$ cat src/rtl/hs32_mpu_pkg.sv
// Shared types for the hs32 memory protection unit: access encodings, ATTR word
// layout, the region entry record and the region size clamp.
package hs32_mpu_pkg;

    typedef enum logic [1:0] {
        ACC_R    = 2'b00,
        ACC_W    = 2'b01,
        ACC_X    = 2'b10,
        ACC_NONE = 2'b11
    } acc_t;

    localparam int ATTR_EN      = 0;
    localparam int ATTR_LOCK    = 1;
    localparam int ATTR_PERM_LO = 2;
    localparam int ATTR_SIZE_LO = 6;
    localparam int ATTR_SRD_LO  = 16;
    localparam int ATTR_TAG_LO  = 24;

    // size is 6 bits so a full 4 GiB region (size 32) stays representable in the matcher
    typedef struct packed {
        logic [31:0] base;
        logic        en;
        logic        lock;
        logic [2:0]  perm;    // {X, W, R}
        logic [5:0]  size;
        logic [7:0]  srd;
        logic [7:0]  tag;
    } region_t;

    function automatic logic [5:0] clamp_size(input logic [4:0] raw, input int min_sz);
        if (int'(raw) < min_sz) begin
            return 6'(min_sz);
        end
        return {1'b0, raw};
    endfunction

endpackage

$ cat src/rtl/hs32_mpu_match.sv
// Combinational comparator for one region entry: range, tag and subregion match,
// plus the permission bit for the requested access type.
module hs32_mpu_match
    import hs32_mpu_pkg::*;
#(
    parameter int NUM_SUBRGN = 8,
    parameter int TAG_W      = 3
) (
    input  region_t          rgn,
    input  logic [31:0]      addr,
    input  logic [TAG_W-1:0] tag,
    input  logic [1:0]       acc,
    output logic             hit,
    output logic             allow
);

    localparam int SUB_BITS = $clog2(NUM_SUBRGN);

    logic       in_range;
    logic [2:0] sub_idx;
    logic       unused_lock;

    assign unused_lock = rgn.lock;

    always_comb begin
        in_range = (((addr ^ rgn.base) >> rgn.size) == 32'd0);
        // subregion index is the top SUB_BITS bits below the region size
        sub_idx  = 3'((addr >> (rgn.size - 6'(SUB_BITS))) & 32'(NUM_SUBRGN - 1));
        hit      = rgn.en && (rgn.tag == 8'(tag)) && in_range && rgn.srd[sub_idx];
        case (acc_t'(acc))
            ACC_R:   allow = rgn.perm[0];
            ACC_W:   allow = rgn.perm[1];
            ACC_X:   allow = rgn.perm[2];
            default: allow = 1'b0;
        endcase
    end

endmodule

$ cat src/rtl/hs32_mpu_pipe.sv
// Pipelined MPU: region table with CSR port, priority pick across per-region
// comparators, 1-cycle registered valid/ready response and sticky first-fault capture.
module hs32_mpu_pipe
    import hs32_mpu_pkg::*;
#(
    parameter int NUM_REGNS     = 8,
    parameter int NUM_SUBRGN    = 8,
    parameter int TAG_W         = 3,
    parameter int MIN_SZ        = 5,
    parameter bit DEFAULT_ALLOW = 1'b0
) (
    input  logic                         clk,
    input  logic                         rstn,
    input  logic                         cfg_we,
    input  logic [$clog2(NUM_REGNS)-1:0] cfg_idx,
    input  logic                         cfg_sel,
    input  logic [31:0]                  cfg_wdata,
    output logic [31:0]                  cfg_rdata,
    input  logic                         req_valid,
    output logic                         req_ready,
    input  logic [31:0]                  req_addr,
    input  logic [TAG_W-1:0]             req_tag,
    input  logic [1:0]                   req_acc,
    output logic                         rsp_valid,
    input  logic                         rsp_ready,
    output logic                         rsp_ok,
    output logic                         rsp_hit,
    output logic [$clog2(NUM_REGNS)-1:0] rsp_rgn,
    output logic                         fault_valid,
    output logic [31:0]                  fault_addr,
    output logic [1:0]                   fault_acc,
    output logic [TAG_W-1:0]             fault_tag,
    input  logic                         fault_clr
);

    localparam int         IDX_W    = $clog2(NUM_REGNS);
    localparam logic [7:0] SRD_MASK = 8'((1 << NUM_SUBRGN) - 1);
    localparam logic [7:0] TAG_MASK = 8'((1 << TAG_W) - 1);

    region_t rgn_q [NUM_REGNS];
    region_t rgn_d [NUM_REGNS];
    region_t rd_rgn;

    logic [NUM_REGNS-1:0] hit_vec;
    logic [NUM_REGNS-1:0] allow_vec;
    logic                 win_hit;
    logic                 win_ok;
    logic [IDX_W-1:0]     win_rgn;
    logic                 accept;

    logic             rsp_valid_q, rsp_valid_d;
    logic             rsp_ok_q, rsp_ok_d;
    logic             rsp_hit_q, rsp_hit_d;
    logic [IDX_W-1:0] rsp_rgn_q, rsp_rgn_d;
    logic             fault_valid_q, fault_valid_d;
    logic [31:0]      fault_addr_q, fault_addr_d;
    logic [1:0]       fault_acc_q, fault_acc_d;
    logic [TAG_W-1:0] fault_tag_q, fault_tag_d;

    logic [6:0] unused_bits;
    assign unused_bits = {cfg_wdata[15:11], cfg_wdata[5], rd_rgn.size[5]};

    always_comb begin
        for (int i = 0; i < NUM_REGNS; i++) begin
            rgn_d[i] = rgn_q[i];
            if (cfg_we && (cfg_idx == IDX_W'(i)) && !rgn_q[i].lock) begin
                if (cfg_sel) begin
                    rgn_d[i].en   = cfg_wdata[ATTR_EN];
                    rgn_d[i].lock = cfg_wdata[ATTR_LOCK];
                    rgn_d[i].perm = cfg_wdata[ATTR_PERM_LO +: 3];
                    rgn_d[i].size = clamp_size(cfg_wdata[ATTR_SIZE_LO +: 5], MIN_SZ);
                    rgn_d[i].srd  = cfg_wdata[ATTR_SRD_LO +: 8] & SRD_MASK;
                    rgn_d[i].tag  = cfg_wdata[ATTR_TAG_LO +: 8] & TAG_MASK;
                end else begin
                    rgn_d[i].base = cfg_wdata;
                end
            end
        end
    end

    always_ff @(posedge clk or negedge rstn) begin
        if (!rstn) begin
            for (int i = 0; i < NUM_REGNS; i++) begin
                rgn_q[i] <= '0;
            end
        end else begin
            for (int i = 0; i < NUM_REGNS; i++) begin
                rgn_q[i] <= rgn_d[i];
            end
        end
    end

    always_comb begin
        rd_rgn    = rgn_q[cfg_idx];
        cfg_rdata = rd_rgn.base;
        if (cfg_sel) begin
            cfg_rdata = {rd_rgn.tag, rd_rgn.srd, 5'b0, rd_rgn.size[4:0], 1'b0,
                         rd_rgn.perm, rd_rgn.lock, rd_rgn.en};
        end
    end

    for (genvar gi = 0; gi < NUM_REGNS; gi++) begin : g_match
        hs32_mpu_match #(
            .NUM_SUBRGN (NUM_SUBRGN),
            .TAG_W      (TAG_W)
        ) u_match (
            .rgn   (rgn_q[gi]),
            .addr  (req_addr),
            .tag   (req_tag),
            .acc   (req_acc),
            .hit   (hit_vec[gi]),
            .allow (allow_vec[gi])
        );
    end

    // Scan from the top down so the lowest matching index overwrites the rest
    always_comb begin
        win_hit = 1'b0;
        win_rgn = '0;
        win_ok  = DEFAULT_ALLOW && (req_acc != ACC_NONE);
        for (int i = NUM_REGNS - 1; i >= 0; i--) begin
            if (hit_vec[i]) begin
                win_hit = 1'b1;
                win_rgn = IDX_W'(i);
                win_ok  = allow_vec[i];
            end
        end
    end

    assign req_ready = !rsp_valid_q || rsp_ready;
    assign accept    = req_valid && req_ready;

    always_comb begin
        rsp_valid_d   = rsp_valid_q;
        rsp_ok_d      = rsp_ok_q;
        rsp_hit_d     = rsp_hit_q;
        rsp_rgn_d     = rsp_rgn_q;
        fault_valid_d = fault_valid_q && !fault_clr;
        fault_addr_d  = fault_addr_q;
        fault_acc_d   = fault_acc_q;
        fault_tag_d   = fault_tag_q;
        if (accept) begin
            rsp_valid_d = 1'b1;
            rsp_ok_d    = win_ok;
            rsp_hit_d   = win_hit;
            rsp_rgn_d   = win_rgn;
            if (!win_ok && !fault_valid_d) begin
                fault_valid_d = 1'b1;
                fault_addr_d  = req_addr;
                fault_acc_d   = req_acc;
                fault_tag_d   = req_tag;
            end
        end else if (rsp_ready) begin
            rsp_valid_d = 1'b0;
        end
    end

    always_ff @(posedge clk or negedge rstn) begin
        if (!rstn) begin
            rsp_valid_q   <= 1'b0;
            rsp_ok_q      <= 1'b0;
            rsp_hit_q     <= 1'b0;
            rsp_rgn_q     <= '0;
            fault_valid_q <= 1'b0;
            fault_addr_q  <= '0;
            fault_acc_q   <= '0;
            fault_tag_q   <= '0;
        end else begin
            rsp_valid_q   <= rsp_valid_d;
            rsp_ok_q      <= rsp_ok_d;
            rsp_hit_q     <= rsp_hit_d;
            rsp_rgn_q     <= rsp_rgn_d;
            fault_valid_q <= fault_valid_d;
            fault_addr_q  <= fault_addr_d;
            fault_acc_q   <= fault_acc_d;
            fault_tag_q   <= fault_tag_d;
        end
    end

    assign rsp_valid   = rsp_valid_q;
    assign rsp_ok      = rsp_ok_q;
    assign rsp_hit     = rsp_hit_q;
    assign rsp_rgn     = rsp_rgn_q;
    assign fault_valid = fault_valid_q;
    assign fault_addr  = fault_addr_q;
    assign fault_acc   = fault_acc_q;
    assign fault_tag   = fault_tag_q;

endmodule

$ cat config.mk
export PLATFORM = asap7
export DESIGN_NAME = hs32_mpu_pipe
export DESIGN_NICKNAME = d
export VERILOG_FILES = /design/src/rtl/hs32_mpu_pkg.sv /design/src/rtl/hs32_mpu_match.sv /design/src/rtl/hs32_mpu_pipe.sv
export SDC_FILE = /design/constraint.sdc
export NUM_CORES = 2
export LEC_CHECK = 0
export BUFFER_PORTS_ARGS = -buffer_cell BUFx2_ASAP7_75t_R
export CAP_MARGIN = 20
export CELL_PAD_IN_SITES_DETAIL_PLACEMENT = 1
export CELL_PAD_IN_SITES_GLOBAL_PLACEMENT = 1
export CORE_MARGIN = 1
export CORE_UTILIZATION = 55
export CORNER = BC
export CTS_BUF_LIST = BUFx8_ASAP7_75t_R
export DETAILED_ROUTE_END_ITERATION = 8
export PLACE_DENSITY = 0.89
export SETUP_SLACK_MARGIN = 2.0
export SYNTH_ARGS = -nofsm -noshare
export SYNTH_HDL_FRONTEND = slang
export SYNTH_HIERARCHICAL = 1
export SYNTH_MINIMUM_KEEP_SIZE = 0
export SYNTH_SLANG_ARGS = --single-unit
$ cat constraint.sdc
# times in ps, capacitances in fF
create_clock -name clk -period 750 [get_ports clk]
set_clock_uncertainty 10 [all_clocks]
set_input_delay 0 -clock clk [delete_from_list [all_inputs] [get_ports clk]]
set_output_delay 0 -clock clk [all_outputs]
set_load 5 [all_outputs]
==> results.md <==
* Ant. Diodes at 0
* DRC Markers at 0
* FF/Latch Area at 177.4 um^2
* Nets at 6183
* Synth area leader: DFFASRHQNx1
* Final setup vio count at 0
* Prevailing post-synth register cell: DFFASRHQNx1
* Die area at 0.001352 mm^2
* Synth Instances at 5446
* Height of the chip at 36.77 um
* Hold WC Path Type: in2async
* Max cap viols at 0
* GR peak layer: M2
* Distinct cells, synth at 56
* CP Max Fanout at 37
* Syn avg cell area at 0.1221 um^2
* Initial Util at 55.42%
* Pin count of the biggest net entering global routing at 130
* Crit path required time at 798 ps
* Fin crit share at 89.69%
* Hold slack at 5.184 ps
* Cell area after synthesis at 665.0 um^2
* Total power at 0.006418 W
* Worst-Margin Slew at 331.4 ps
* P_sw at 0.002765 W
* CTS Buffer Depth at 3
* Sequential share of power at 22.0%
* Slew headroom at -3.577%
* Cell-internal power at 0.003653 W
* # placed instances at 6099
* M3 Use GR at 42.66%
* Clk sinks at 468
* Peak supply drop at 2.764 mV
* Vias at 60050
* Clock Power Share at 13.2%
* CTS buffer count at 58
* RSZ-0062 raised after global routing: false
* HPWL after detailed placement at 16.24 mm
* Ys Warns at 40
* Finished Layout Cells at 6472
* Initial drt markers at 2143
* Multi-input gate area at 423.3 um^2
* RR Endpoint: fault_addr[14]
* Yosys top cell area share at 26.68%
* Number of synthesized register bits at 468
* M4 WL at 5.213 mm
* Final Max Tran Viols at 19
* FFs w/ async S/R, synth at 100.0%
* FMAX at 1487 MHz
* Pleak at 405.3 nW
* Drt first pass iters at 7
* Hold Vio Cnt, Final at 0
* TritonCTS clock tree: done
* Startpoint Class: register
* Clock Latency Late Sink at 77 ps
* Final GP Congestion at 0.6557
* Setup CP Type: reg2reg
* Core Rows at 128
* M2 Track Usage GR at 46.38%
* Cell Pwr Density at 9006 mW/mm^2
* Ports at 156
* Fill cell count at 9306
* R2r setup slk at 77 ps
* Die Wd at 36.77 um
* Crit path from: rgn_q[371]
* CP endpoint: fault_addr[14]
* Critical Path AT at 721 ps
* Register area share after synthesis at 26.68%
* H-tree Lvls at 2
* P&R area growth vs syn at 7.156%
* Critical R2R Launch: rgn_q[371]
* Synth area leaders: DFFASRHQNx1, AO21x1, OA211x2
* Status: complete, but fails checks
* Gr ovfl total at 0
* Final setup TNS at 0 ps
* Core Area at 0.001200 mm^2
* Minimum clock period at 672.7 ps
* Routed wire length at 25.12 mm
* WL M2 at 6.927 mm
* First-pass GRT wire length at 34.73 mm
* Clk root buf: BUFx8
* GRT Resource Usage Total at 21.45%
* Routed length per instance at 3.882 um
* Combinational fraction of design power at 64.8%
* Share of cells above drive strength 1 at 38.21%
* Vias in the first global route at 51880
* Drt via density at 9.279
* M3 wire len at 11.80 mm
* Final ANT Viol Nets at 0
* PortBufs at 155
* Global routing usage on M4 at 10.23%
* Failing checks: slew limit
* Clock-pin slew on the worst setup and hold paths at 13 ps
* CP Capture Type: register
* Switching share of power at 43.08%
* Cells on worst reg2reg path at 14
synth_stat cells, types with 22 or more instances:
| library cell | count |
|---|---|
| OAI21x1 | 46 |
| OA211x2 | 431 |
| BUFx3 | 78 |
| OR5x1 | 31 |
| INVx1 | 634 |
| OR4x1 | 40 |
| OR2x2 | 321 |
| AND4x1 | 25 |
| DFFASRHQNx1 | 468 |
| AOI21x1 | 35 |
| AND5x1 | 22 |
| BUFx6f | 50 |
| AO21x2 | 84 |
| XNOR2x2 | 195 |
| AO21x1 | 613 |
| AOI22x1 | 22 |
| AOI221x1 | 46 |
| AO22x1 | 48 |
| AOI211x1 | 56 |
| BUFx2 | 243 |
| OAI22x1 | 44 |
| NOR2x1 | 352 |
| OR3x1 | 209 |
| AO32x1 | 22 |
| AND3x1 | 158 |
| XOR2x2 | 135 |
| AO221x1 | 123 |
| NAND2x1 | 270 |
| AND2x2 | 367 |
| OA21x2 | 114 |
worst max-delay path, stage by stage, from the launching register on:
cell	delay, ps
DFFASRHQNx1	47
INVx1	65
INVx1	107
OA211x2	70
OR3x1	21
AO33x2	29
OA31x2	24
AND2x2	19
AOI211x1	10
OR5x1	20
AOI221x1	37
AO21x1	34
OR3x2	30
NAND2x2	40
AO21x2	33
how the worst min path moves through the flow:
stage | startpoint | endpoint | slack, ps
4_1_cts | cfg_wdata[12] | rgn_q[216] | 0.07
2_1_floorplan | rstn | fault_acc[0] | -27
3_3_place_gp | req_valid | rsp_valid | 6
3_5_place_dp | rstn | fault_addr[19] | 4
5_1_grt | cfg_wdata[11] | rgn_q[274] | 3
6_report | rstn | rgn_q[81] | 5
logic make-up after synthesis:
family | count (synthesis) | synth area share, %
AOI/OAI and AO/OA | 1767 | 30.81
other | 2 | 0.01315
buffers and inverters | 1047 | 9.671
and+or+nand+nor | 1831 | 24.85
xor gates and xnor gates | 331 | 7.985
DFF | 468 | 26.68
timing repair:
item                                   CTS  global route
setup buffers                            0             0
hold buffers                           265             1
endpoints found under the hold margin  590             1
area by class of cell:
cell class	instances	area share (%)
Inverter	652	4.059
Tie cell	518	3.179
Clock inverter	34	0.2885
Multi-Input combinational cell	3929	59.40
Sequential cell	468	24.90
Tap cell	321	1.314
Clock buffer	73	1.792
Timing Repair Buffer	477	5.068
layer usage:
layer | up-vias | part of all wire [%]
M1 | 19720 | -
M2 | 32970 | 28
M3 | 6613 | 47
M4 | 712 | 21
M5 | 37 | 4.3
M6 | 8 | 0.38
M7 | - | 0.052
state kept, by name, summed over array words and instances (netlist names):
name         count
rgn_q          424
fault_addr      32
fault_tag        3
rsp_rgn          3
fault_acc        2
fault_valid      1
rsp_hit          1
rsp_ok           1
rsp_valid        1
power by group through the flow:
stage	Sequential (W)	Combinational (W)	Clock (W)
CTS	0.00140	0.00405	0.000835
detailed placement	0.00142	0.00398	0
floorplan	0.00138	0.00351	0
global placement	0.00141	0.00393	0
finish	0.00141	0.00416	0.000850
global route	0.00142	0.00424	0.000871
layout by cell type, fill, tap and decap left out, types with 48 or more instances in the layout:
| master | Yosys | final |
|---|---|---|
| AOI211x1 | 56 | 56 |
| BUFx2 | 243 | 418 |
| OR3x1 | 209 | 209 |
| AO221x1 | 123 | 123 |
| XOR2x2 | 135 | 135 |
| INVx1 | 634 | 635 |
| BUFx8 | 0 | 75 |
| OA21x2 | 114 | 114 |
| XNOR2x2 | 195 | 195 |
| TIELOx1 | 1 | 50 |
| AND2x2 | 367 | 367 |
| AO21x2 | 84 | 84 |
| NAND2x1 | 270 | 270 |
| OA211x2 | 431 | 431 |
| BUFx3 | 78 | 51 |
| TIEHIx1 | 1 | 468 |
| AND3x1 | 158 | 151 |
| OR2x2 | 321 | 321 |
| AO22x1 | 48 | 48 |
| DFFASRHQNx1 | 468 | 468 |
| AO21x1 | 613 | 613 |
| NOR2x1 | 352 | 352 |
stage by stage:
stage | util, % | worst slack (ps) | cell area, um^2
finish | 59.38 | 77.30 | 712.6
global route | 59.38 | 78.97 | 712.6
CTS | 59.38 | 118.4 | 712.5
detailed placement | 56.52 | 119.9 | 678.3
global placement | 56.52 | 126.0 | 678.3
floorplan | - | 316.5 | 687.6
(Power assumes the default switching activity.)
